`config.mk`:
```
export PLATFORM = asap7
export DESIGN_NAME = uart_rx_cfg
export DESIGN_NICKNAME = d
export VERILOG_FILES = /design/src/rtl/uart_pkg.sv /design/src/rtl/uart_baud_tick.sv /design/src/rtl/uart_rx_cfg.sv
export SDC_FILE = /design/constraint.sdc
export NUM_CORES = 1
export LEC_CHECK = 0
export BUFFER_PORTS_ARGS = -buffer_cell BUFx2_ASAP7_75t_R
export CAP_MARGIN = 40
export CORE_ASPECT_RATIO = 1.4
export CORE_MARGIN = 3
export CORE_UTILIZATION = 35
export CORNER = BC
export DETAILED_ROUTE_END_ITERATION = 8
export PLACE_DENSITY = 0.62
export SLEW_MARGIN = 20
export SYNTH_ARGS = -nofsm -noshare
export SYNTH_HDL_FRONTEND = slang
export SYNTH_SLANG_ARGS = --single-unit
```
`constraint.sdc`:
```
# times in ps, capacitances in fF
create_clock -name clk -period 240 [get_ports clk]
set_clock_uncertainty 15 [all_clocks]
set_input_delay 12 -clock clk [delete_from_list [all_inputs] [get_ports clk]]
set_output_delay 12 -clock clk [all_outputs]
set_load 1 [all_outputs]
```
`src/rtl/uart_pkg.sv`:
```
// Shared UART types and helpers for the receiver and the matching transmitter.
package uart_pkg;

    localparam int unsigned OVERSAMPLE = 16;

    typedef enum logic [1:0] {
        PAR_NONE = 2'd0,
        PAR_ODD  = 2'd1,
        PAR_EVEN = 2'd2
    } parity_e;

    typedef enum logic [2:0] {
        IDLE,
        START,
        DATA,
        PARITY,
        STOP,
        BREAK_WAIT
    } rxState_e;

    function automatic int unsigned calc_div(int unsigned clock, int unsigned baud);
        return clock / (baud * OVERSAMPLE);
    endfunction

    function automatic logic maj3(logic a, logic b, logic c);
        return (a & b) | (a & c) | (b & c);
    endfunction

endpackage

```
`src/rtl/uart_baud_tick.sv`:
```
// Free-running oversample tick divider with a synchronous phase clear.
module uart_baud_tick #(
    parameter int unsigned DIV = 78
) (
    input  logic clk,
    input  logic reset,
    input  logic clear,
    output logic tick
);
    localparam int unsigned CW = (DIV > 1) ? $clog2(DIV) : 1;
    localparam logic [CW-1:0] LAST = CW'(DIV - 1);

    logic [CW-1:0] count;

    always_ff @(posedge clk or negedge reset) begin
        if (!reset) begin
            count <= '0;
        end else if (clear || count == LAST) begin
            count <= '0;
        end else begin
            count <= count + 1'b1;
        end
    end

    assign tick = (count == LAST);

endmodule

```
`src/rtl/uart_rx_cfg.sv`:
```
// Configurable UART receiver: 16x oversampling with 3-sample majority vote,
// optional parity, 1/2 stop bits, false-start rejection and break detection.
module uart_rx_cfg #(
    parameter int unsigned CLOCK_RATE = 12000000,
    parameter int unsigned BAUD_RATE  = 9600,
    parameter int unsigned DATA_BITS  = 8,
    parameter int unsigned PARITY     = 0,
    parameter int unsigned STOP_BITS  = 1,
    parameter int unsigned OVERSAMPLE = 16
) (
    input  logic                 clk,
    input  logic                 reset,
    input  logic                 rxEn,
    input  logic                 rxIn,
    output logic                 rxBusy,
    output logic                 rxDone,
    output logic [DATA_BITS-1:0] rxOut,
    output logic                 rxParityErr,
    output logic                 rxFrameErr,
    output logic                 rxBreak,
    output logic                 rxErr
);
    import uart_pkg::*;

    localparam int unsigned   DIV       = calc_div(CLOCK_RATE, BAUD_RATE);
    localparam parity_e       PAR_MODE  = parity_e'(PARITY[1:0]);
    localparam logic [3:0]    DATA_LAST = 4'(DATA_BITS - 1);
    localparam logic [3:0]    STOP_LAST = 4'(STOP_BITS - 1);

    if (OVERSAMPLE != 16) begin : gBadOversample
        $error("uart_rx_cfg: OVERSAMPLE must be 16");
    end
    if (DATA_BITS < 5 || DATA_BITS > 9) begin : gBadDataBits
        $error("uart_rx_cfg: DATA_BITS must be 5..9");
    end
    if (PARITY > 2) begin : gBadParity
        $error("uart_rx_cfg: PARITY must be 0, 1 or 2");
    end
    if (STOP_BITS < 1 || STOP_BITS > 2) begin : gBadStopBits
        $error("uart_rx_cfg: STOP_BITS must be 1 or 2");
    end
    if (DIV < 1) begin : gBadDiv
        $error("uart_rx_cfg: CLOCK_RATE too low for BAUD_RATE*16");
    end

    logic sync1, line;
    logic tick, divClear;

    rxState_e             state, stateN;
    logic [3:0]           sCnt, sCntN;
    logic [3:0]           idx, idxN;
    logic [DATA_BITS-1:0] shiftReg, shiftN;
    logic [1:0]           samp, sampN;
    logic                 bitVal, bitValN;
    logic                 parBit, parBitN;
    logic                 stopLow, stopLowN;
    logic                 frameC, frameCN;
    logic [DATA_BITS-1:0] outN;
    logic                 doneN, parErrN, frameErrN, breakN;

    logic majNow, dataParity, parErr, firstStopLow, isBreak;

    uart_baud_tick #(.DIV(DIV)) uTick (
        .clk   (clk),
        .reset (reset),
        .clear (divClear),
        .tick  (tick)
    );

    always_ff @(posedge clk or negedge reset) begin
        if (!reset) begin
            sync1 <= 1'b1;
            line  <= 1'b1;
        end else begin
            sync1 <= rxIn;
            line  <= sync1;
        end
    end

    assign majNow       = maj3(samp[0], samp[1], line);
    assign dataParity   = (^shiftReg) ^ parBit;
    assign parErr       = (PAR_MODE == PAR_EVEN) ? dataParity :
                          (PAR_MODE == PAR_ODD)  ? ~dataParity : 1'b0;
    // With one stop bit the first stop is the one being sampled right now.
    assign firstStopLow = (idx == 4'd0) ? ~majNow : stopLow;
    assign isBreak      = (shiftReg == '0) && (PAR_MODE == PAR_NONE || !parBit) && firstStopLow;

    always_comb begin
        stateN    = state;
        sCntN     = sCnt;
        idxN      = idx;
        shiftN    = shiftReg;
        sampN     = samp;
        bitValN   = bitVal;
        parBitN   = parBit;
        stopLowN  = stopLow;
        frameCN   = frameC;
        outN      = rxOut;
        doneN     = 1'b0;
        parErrN   = rxParityErr;
        frameErrN = rxFrameErr;
        breakN    = rxBreak;
        divClear  = 1'b0;

        unique case (state)
            IDLE: begin
                sCntN = '0;
                idxN  = '0;
                if (rxEn && !line) begin
                    stateN   = START;
                    divClear = 1'b1;
                    frameCN  = 1'b0;
                    stopLowN = 1'b0;
                    parBitN  = 1'b0;
                end
            end
            BREAK_WAIT: begin
                if (tick) begin
                    if (!line) begin
                        sCntN = '0;
                    end else if (sCnt == 4'd15) begin
                        stateN = IDLE;
                        sCntN  = '0;
                    end else begin
                        sCntN = sCnt + 4'd1;
                    end
                end
            end
            START, DATA, uart_pkg::PARITY, STOP: begin
                if (tick) begin
                    sCntN = sCnt + 4'd1;
                    if (sCnt == 4'd7) sampN[0] = line;
                    if (sCnt == 4'd8) sampN[1] = line;
                    if (sCnt == 4'd9) bitValN = majNow;
                    if (sCnt == 4'd15) begin
                        if (state == START) begin
                            stateN = bitVal ? IDLE : DATA;
                            idxN   = '0;
                        end else if (state == DATA) begin
                            shiftN = {bitVal, shiftReg[DATA_BITS-1:1]};
                            if (idx == DATA_LAST) begin
                                idxN   = '0;
                                stateN = (PAR_MODE != PAR_NONE) ? uart_pkg::PARITY : STOP;
                            end else begin
                                idxN = idx + 4'd1;
                            end
                        end else if (state == uart_pkg::PARITY) begin
                            parBitN = bitVal;
                            idxN    = '0;
                            stateN  = STOP;
                        end else begin
                            idxN = idx + 4'd1;
                        end
                    end
                    // Frame completes at the last stop bit's centre, not its end,
                    // so a start bit immediately following is still caught.
                    if (state == STOP && sCnt == 4'd9) begin
                        frameCN = frameC | ~majNow;
                        if (idx == 4'd0) stopLowN = ~majNow;
                        if (idx == STOP_LAST) begin
                            outN      = shiftReg;
                            doneN     = 1'b1;
                            parErrN   = parErr;
                            frameErrN = frameC | ~majNow;
                            breakN    = isBreak;
                            stateN    = isBreak ? BREAK_WAIT : IDLE;
                            sCntN     = '0;
                        end
                    end
                end
            end
            default: stateN = IDLE;
        endcase

        if (!rxEn) begin
            stateN    = IDLE;
            sCntN     = '0;
            idxN      = '0;
            outN      = rxOut;
            doneN     = 1'b0;
            parErrN   = rxParityErr;
            frameErrN = rxFrameErr;
            breakN    = rxBreak;
        end
    end

    always_ff @(posedge clk or negedge reset) begin
        if (!reset) begin
            state       <= IDLE;
            sCnt        <= '0;
            idx         <= '0;
            shiftReg    <= '0;
            samp        <= '0;
            bitVal      <= 1'b0;
            parBit      <= 1'b0;
            stopLow     <= 1'b0;
            frameC      <= 1'b0;
            rxOut       <= '0;
            rxDone      <= 1'b0;
            rxParityErr <= 1'b0;
            rxFrameErr  <= 1'b0;
            rxBreak     <= 1'b0;
        end else begin
            state       <= stateN;
            sCnt        <= sCntN;
            idx         <= idxN;
            shiftReg    <= shiftN;
            samp        <= sampN;
            bitVal      <= bitValN;
            parBit      <= parBitN;
            stopLow     <= stopLowN;
            frameC      <= frameCN;
            rxOut       <= outN;
            rxDone      <= doneN;
            rxParityErr <= parErrN;
            rxFrameErr  <= frameErrN;
            rxBreak     <= breakN;
        end
    end

    assign rxBusy = (state == START) || (state == DATA) ||
                    (state == uart_pkg::PARITY) || (state == STOP);
    assign rxErr  = rxParityErr | rxFrameErr | rxBreak;

endmodule

```
==> out/results.txt, run 1 <==
At the worst endpoint, the arrival time is 251 ps. TritonCTS built the clock tree. The number of setup buffers added after CTS was 0.

The synthesized design contains 44 register bits. In this run, distinct cell masters in the synthesized netlist total 38. The flow ran to the end, and the final reports show no timing, DRC or antenna violations. At the end of routability-driven placement, the weighted congestion stood at 0.5210.

The tools report the final net count as 349. The tools report the final total negative setup slack as 0 ps. For the pin with the worst max-slew slack, the measured transition is 104.3 ps. After legalization and detailed placement, the total HPWL measured 529.8 um.

Max-cap check violation count: 0. The via count of the first global-routing pass is 2,417. The top cell type's share of synthesized area was 45.41%; the worst hold slack after final layout was 4.847 ps. Measured along the x axis, the die boundary spans 14.66 um.

In the routed design, unresolved DRC markers number 0. The number of slew-limit violations in the final report was 0. The repair_antennas step left the layout with diodes totalling 0. The H-tree was split into 2 levels.

The fraction of synthesis flops using an asynchronous set or reset pin is 100.0%. By area the synthesized netlist is led by DFFASRHQNx1_ASAP7_75t_R 45%, NAND2x1_ASAP7_75t_R 6.9%, OA21x2_ASAP7_75t_R 6.7%. Clock-pin slew was measured on the worst setup and hold paths at 21 ps.

The power per cell area was 12,910 nW/um^2. The first global-routing pass estimated 1153 um of wire. Summing over every cut layer, the via total after detailed routing is 2,446.

In this run the deepest clock path goes through 2 buffers. The worst setup path is captured at a flop. The count of routing violations after the opening detailed-route iteration was 21.

Average wire per standard cell: 1.611 um. STA classifies the critical path startpoint as a flop. Predominant post-synthesis flop cell: DFFASRHQNx1_ASAP7_75t_R. Layout cell share with drive strength beyond 1: 31.79%.

The most frequently used cell type in the post-synthesis netlist is DFFASRHQNx1_ASAP7_75t_R. The aggregate global-route resource usage was 3.325%. For this block, the routed nets add up to 699 um of wire. The fmax is 4.265 GHz, and the clock net sink count is 44. The largest driver fanout on the critical path is 18, and the detailed-router iteration count before antenna repair is 3.

The worst relative slew slack came out at 67.40%. The tools report the leakage power of the design as 22.35 nW. Area of the mapped netlist: 36.73 sq um. The die footprint was 265.6 sq um; the number of warning messages in the yosys log was 1. Insertion delay of the later-clocked pin in the worst-skew pair: 44 ps. A synthesized cell averages 0.1418 sq um. Buffers inserted during clock tree synthesis total 5.

The portion of the post-synthesis area used by sequential elements is 45.41%, and the area growth from synthesis to final layout is 20.84%. By count the netlist is led by 44 x DFFASRHQNx1_ASAP7_75t_R, 38 x INVx1_ASAP7_75t_R, 29 x NAND2x1_ASAP7_75t_R. The synthesized design spends more area on one cell type than any other, namely DFFASRHQNx1_ASAP7_75t_R. The total congestion overflow after global routing came out at 0. The pin count of the biggest net entering global routing came out at 31. The tools report the post-route antenna net violation count as 0. The vertical extent of the die works out to 18.12 um.

The run gives 18 as the number of top-level design ports. In the finished design, the share of the clock period the worst path needs comes to 97.70%. Once the floorplan was initialized, standard cells occupied 36.01% of the core. For the worst ir drop on vdd, the log shows 3.479 mV. For the area of the core, the log shows 102.0 sq um. The synthesized netlist cell count is 259. Setup violations remaining at the end of the flow were counted as 0. The shortest period the worst path allows is 234.5 ps, and the count of port buffers added during placement is 16. Data on the critical path is required at its endpoint by 257 ps.

After floorplanning, the core was divided into 44 placement rows. The start-to-end type of the worst setup path was reg -> reg. In the routed layout, each cell is associated on average with a via count of 5.636. For the number of hold violations in the final report, the log shows 0. The tightest min-delay check is of the in -> async type.

The tree is rooted in a BUFx4_ASAP7_75t_R. Setup repair after global routing left no endpoint under its margin.
## routing by layer
metal | wire, um | track usage (%) | vias to the layer above
M2 | 266 | 6.638 | 1375
M7 | 0 | 0 | -
M4 | 36 | 1.030 | 14
M1 | - | - | 997
M6 | 0 | 0 | 0
M5 | 12 | 0.8577 | 0
M3 | 384 | 7.412 | 60
## sequential cells by signal (all words and copies together), names as in the netlist
register and count:
frameC 1, uTick.count 7, bitVal 1, rxBreak 1, state 3, samp 2, line 1, idx 4
stopLow 1, rxFrameErr 1, shiftReg 8, rxOut 8, sCnt 4, rxDone 1, sync1 1
## critical path, stage by stage, from the launching register on
cell and delay [ps]:
DFFASRHQNx1_ASAP7_75t_R 46, OR2x4_ASAP7_75t_R 25, OR4x2_ASAP7_75t_R 45, OR5x1_ASAP7_75t_R 38, BUFx6f_ASAP7_75t_R 19, NAND2x1_ASAP7_75t_R 11, OA21x2_ASAP7_75t_R 17
## through the flow
stage / area (sq um) / std cells / total power, mW / util (%) / worst slack, ps
3_5_place_dp: 42.59 / 412 / 0.4155 / 41.75 / 8.935
2_1_floorplan: 38.61 / 302 / 0.3727 / - / 5.544
4_1_cts: 44.38 / 434 / 0.5782 / 43.51 / 6.270
3_3_place_gp: 42.59 / 412 / 0.4142 / 41.75 / 10.56
6_report: 44.38 / 434 / 0.5731 / 43.51 / 5.510
5_1_grt: 44.38 / 434 / 0.5975 / 43.51 / 0.3767
## final timing paths
kind                       endpoint      startpoint  cells past startpoint  slack, ps
min                            line           reset                      6          5
max in group asynchronous  state[1]           reset                      6        158
max reg2reg                rxOut[6]  uTick.count[6]                      6          6
min in group clk              sync1            rxIn                      6          9
min reg2reg                    line           sync1                      1         16
max                        rxOut[6]  uTick.count[6]                      6          6
## report_power, final
part,internal [mW],switching (mW)
logic,0.0872,0.0838
clock network,0.0586,0.101
registers,0.222,0.0207
total,0.368,0.205
## layout by cell type, fill, tap and decap left out, types with 2 or more instances in the layout
| cell | synthesis | layout |
|---|---|---|
| OR2x2_ASAP7_75t_R | 6 | 6 |
| AO21x1_ASAP7_75t_R | 8 | 8 |
| NOR3x1_ASAP7_75t_R | 2 | 2 |
| XOR2x2_ASAP7_75t_R | 3 | 3 |
| AND4x2_ASAP7_75t_R | 2 | 2 |
| OA211x2_ASAP7_75t_R | 2 | 2 |
| INVx1_ASAP7_75t_R | 38 | 38 |
| NAND2x1_ASAP7_75t_R | 29 | 29 |
| AO32x1_ASAP7_75t_R | 4 | 4 |
| TIEHIx1_ASAP7_75t_R | 1 | 44 |
| AND4x1_ASAP7_75t_R | 4 | 4 |
| AND3x1_ASAP7_75t_R | 10 | 10 |
| AOI21x1_ASAP7_75t_R | 5 | 5 |
| BUFx6f_ASAP7_75t_R | 5 | 2 |
| OA21x2_ASAP7_75t_R | 24 | 24 |
| BUFx4_ASAP7_75t_R | 0 | 5 |
| OAI22x1_ASAP7_75t_R | 3 | 3 |
| DFFASRHQNx1_ASAP7_75t_R | 44 | 44 |
| OAI21x1_ASAP7_75t_R | 6 | 6 |
| AOI211x1_ASAP7_75t_R | 3 | 3 |
| NOR2x1_ASAP7_75t_R | 10 | 10 |
| OR3x1_ASAP7_75t_R | 9 | 9 |
| AO22x1_ASAP7_75t_R | 4 | 4 |
| BUFx2_ASAP7_75t_R | 5 | 30 |
| AND5x1_ASAP7_75t_R | 2 | 2 |
| AND2x2_ASAP7_75t_R | 11 | 11 |
| BUFx3_ASAP7_75t_R | 1 | 16 |
| OR4x1_ASAP7_75t_R | 4 | 4 |
| OR5x1_ASAP7_75t_R | 4 | 4 |
## layout make-up
type / instances / area (sq um)
Clock buffer: 5 / 0.5103
Tap cell: 88 / 2.566
Timing Repair Buffer: 48 / 3.878
Tie cell: 45 / 1.968
Clock inverter: 3 / 0.2624
Fill cell: 565 / 57.62
Multi-Input combinational cell: 163 / 16.85
Inverter: 38 / 1.662
Sequential cell: 44 / 16.68
## cell families after synthesis
kind of cell | share of synthesized area, %
AND/OR/NAND/NOR | 24.97
XOR/XNOR | 1.747
other | 0.2382
flip-flops | 45.41
buffers and inverters | 8.456
AO/OA/AOI/OAI | 18.82
adder cells (fa/ha/maj) | 0.3573
## timing repair
action,CTS,global route
gates resized for setup,0,0
endpoints found under the hold margin,39,0
hold buffers,14,0
No activity file was read; power rests on OpenSTA's default activity.
==> run 2: changes to the inputs <==
--- a/config.mk
+++ b/config.mk
@@ -13,6 +13,7 @@
 export CORNER = BC
 export DETAILED_ROUTE_END_ITERATION = 8
 export PLACE_DENSITY = 0.62
+export RECOVER_POWER = 25
 export SLEW_MARGIN = 20
 export SYNTH_ARGS = -nofsm -noshare
 export SYNTH_HDL_FRONTEND = slang
==> run 2 against run 1 <==
Worst hold slack got worse by 0.24 ps. Wire length did not move. Cell count did not move. Non-clock buffer count did not move. Die area did not move. Sequential power barely moved. Critical endpoint unchanged. Largest cell class unchanged. Highest routed layer unchanged.
==> out/results.txt, run 2 (synthesized netlist as in run 1, its figures left out) <==
The master cell of the clock root buffer is BUFx4_ASAP7_75t_R (unchanged). The area of placed instances was 42.59 sq um (unchanged). The non-filler instance count after layout was 434 (unchanged); the layout cell share with drive strength beyond 1 was 31.79% (unchanged).

The area growth from synthesis to final layout came out at 20.80% (was 20.84%). The run gives 412 (unchanged) as the cell total after placement. The max-cap check violation count came out at 0 (unchanged). The run gives 5 (unchanged) as the total clock buffers created by CTS.

The final cycle utilization of the critical path is 97.70% (unchanged). The number of antenna diodes is 0 (unchanged), and the deepest level of the CTS H-tree is 2 (unchanged). The number of top-level design ports is 18 (unchanged). The M3 layer wire length in the routed design was 384 um (unchanged). The most congested layer reported by global routing is M3 (unchanged). The floorplan die width works out to 14.66 um (unchanged). The die footprint came out at 265.6 sq um (unchanged). The start-to-end type of the worst setup path is reg -> reg (unchanged). The worst ir drop on vdd was 3.479 mV (about the same); the critical path arrival was 251 ps (about the same). Clock slew at the register clock pins of the worst setup and hold paths: 21 ps (about the same). The slew at the pin closest to its max-slew limit works out to 104.3 ps (about the same). The run gives 0.5210 (unchanged) as the placer congestion estimate. The leakage power of the design is 22.33 nW (was 22.35 nW). The tools report the number of setup buffers added after CTS as 0 (unchanged). The category of the worst setup path capture point was a flop (unchanged).

The tools report the worst setup slack after layout as 5.510 ps (unchanged). Post-placement worst setup slack: 8.935 ps (unchanged). The via count of the first global-routing pass is 2,417 (unchanged).

Kind of path behind the tightest hold check: in -> async (unchanged). The required time of the critical path was 257 ps (about the same); the DRC violations left was 0 (unchanged). For the M2 wire length, the log shows 266 um (unchanged). The global-route wire length before repair is 1153 um (unchanged). The average wire per standard cell was 1.611 um (unchanged). For the final total negative setup slack, the log shows 0 ps (unchanged). The aggregate global-route resource usage was 3.325% (unchanged); the power per cell area was 12,910 nW/um^2 (about the same). The detailed-router iteration count before antenna repair came out at 3 (unchanged). The run gives 349 (unchanged) as the final net count. The post-route antenna net violation count is 0 (unchanged), and the via count normalized by instance count is 5.636 (unchanged).

For the area occupied by multi-input gates, the log shows 16.85 sq um (unchanged). The largest driver fanout on the critical path came out at 18 (unchanged). The clock net sink count is 44 (unchanged).

The number of instances resized during post-cts repair is 0 (unchanged). The initial standard-cell utilization of the core is 36.01% (unchanged). The shortest period the worst path allows was 234.5 ps (unchanged). M2 global-route usage: 6.638% (unchanged). The critical path launch point type is a flop (unchanged). For the fmax, the log shows 4.265 GHz (unchanged).

The tools report the setup violation total in the final timing report as 0 (unchanged). The number of hold violations in the final report is 0 (unchanged), and the number of vias in the routed layout is 2,446 (unchanged). Total of hold buffers inserted after clock tree synthesis: 14 (unchanged). The estimated wirelength of the detail-placed design is 529.8 um (unchanged).

TritonCTS built the clock tree. The post-route standard cell area excluding fillers was 44.37 sq um (was 44.38 sq um); the total congestion overflow after global routing was 0 (unchanged). Top library cells by usage in the layout, fill and taps aside: 44 x DFFASRHQNx1_ASAP7_75t_R, 44 x TIEHIx1_ASAP7_75t_R, 38 x INVx1_ASAP7_75t_R (unchanged). The logs give 4.610 ps (was 4.847 ps) for the worst hold slack after final layout and 31 (unchanged) for the pin count of the biggest net entering global routing. The tools report the total length of routed M4 wires as 36 um (unchanged). For the number of buffers on the longest clock path, the log shows 2 (unchanged). The area of the core is 102.0 sq um (unchanged).

The run finished with clean final reports. The count of port buffers added during placement is 16 (unchanged). Largest registers: rxOut: 8 flops, shiftReg: 8 flops, uTick.count: 7 flops (unchanged). The tools report the insertion delay of the later-clocked pin in the worst-skew pair as 44 ps (about the same).

The count of routing violations after the opening detailed-route iteration was 21 (unchanged). The run gives 563 (was 565) as the total of fill cells in the finished design. The logs give 7.412% (unchanged) for the global routing usage on M3 and 0 (unchanged) for the number of slew-limit violations in the final report.

Setup repair after global routing left no endpoint under its margin. For the register area, the log shows 16.68 sq um (unchanged). The standard-cell row count was 44 (unchanged); the vertical extent of the die was 18.12 um (unchanged). The run gives 67.40% (about the same) as the worst relative slew slack.

Detailed-route wire length: 699 um (unchanged). The tools report the M4 global-route usage as 1.030% (unchanged).
[run 2: final timing paths]
kind	slack (ps)	start	cells past startpoint	endpoint
setup / recovery	6	uTick.count[6]	6	rxOut[6]
hold / removal	5	reset	6	line
setup reg to reg	6	uTick.count[6]	6	rxOut[6]
hold reg to reg	16	sync1	1	line
max in group asynchronous	158	reset	6	state[1]
min in group clk	9	rxIn	6	sync1
[run 2: per-layer routing]
| metal | part of all wire [%] | up-vias |
|---|---|---|
| M1 | - | 997 |
| M2 | 38 | 1375 |
| M3 | 55 | 60 |
| M4 | 5.2 | 14 |
| M5 | 1.7 | 0 |
| M6 | 0 | 0 |
| M7 | 0 | - |
[run 2: metrics by stage]
step,utilization [%],total power [mW]
floorplan,-,0.3727
detailed placement,41.75,0.4155
CTS,43.51,0.5782
finish,43.50,0.5729
global route,43.50,0.5973
global placement,41.75,0.4142
[run 2: final cells by class]
type / count / area share, %
Clock buffer: 5 / 1.150
Clock inverter: 3 / 0.5915
Inverter: 38 / 3.746
Multi-Input combinational cell: 163 / 37.99
Sequential cell: 44 / 37.59
Tap cell: 88 / 5.784
Tie cell: 45 / 4.436
Timing Repair Buffer: 48 / 8.709
[run 2: report_power, final]
part	internal (mW)	switching, mW
Combinational	0.0870	0.0837
Sequential	0.222	0.0207
Clock	0.0586	0.101
Total	0.368	0.205
[run 2: critical path, stage by stage, from the launching register on]
cell and delay [ps]:
DFFASRHQNx1_ASAP7_75t_R 46, OR2x4_ASAP7_75t_R 25, OR4x2_ASAP7_75t_R 45, OR5x1_ASAP7_75t_R 38, BUFx6f_ASAP7_75t_R 19, NAND2x1_ASAP7_75t_R 11, OA21x2_ASAP7_75t_R 17
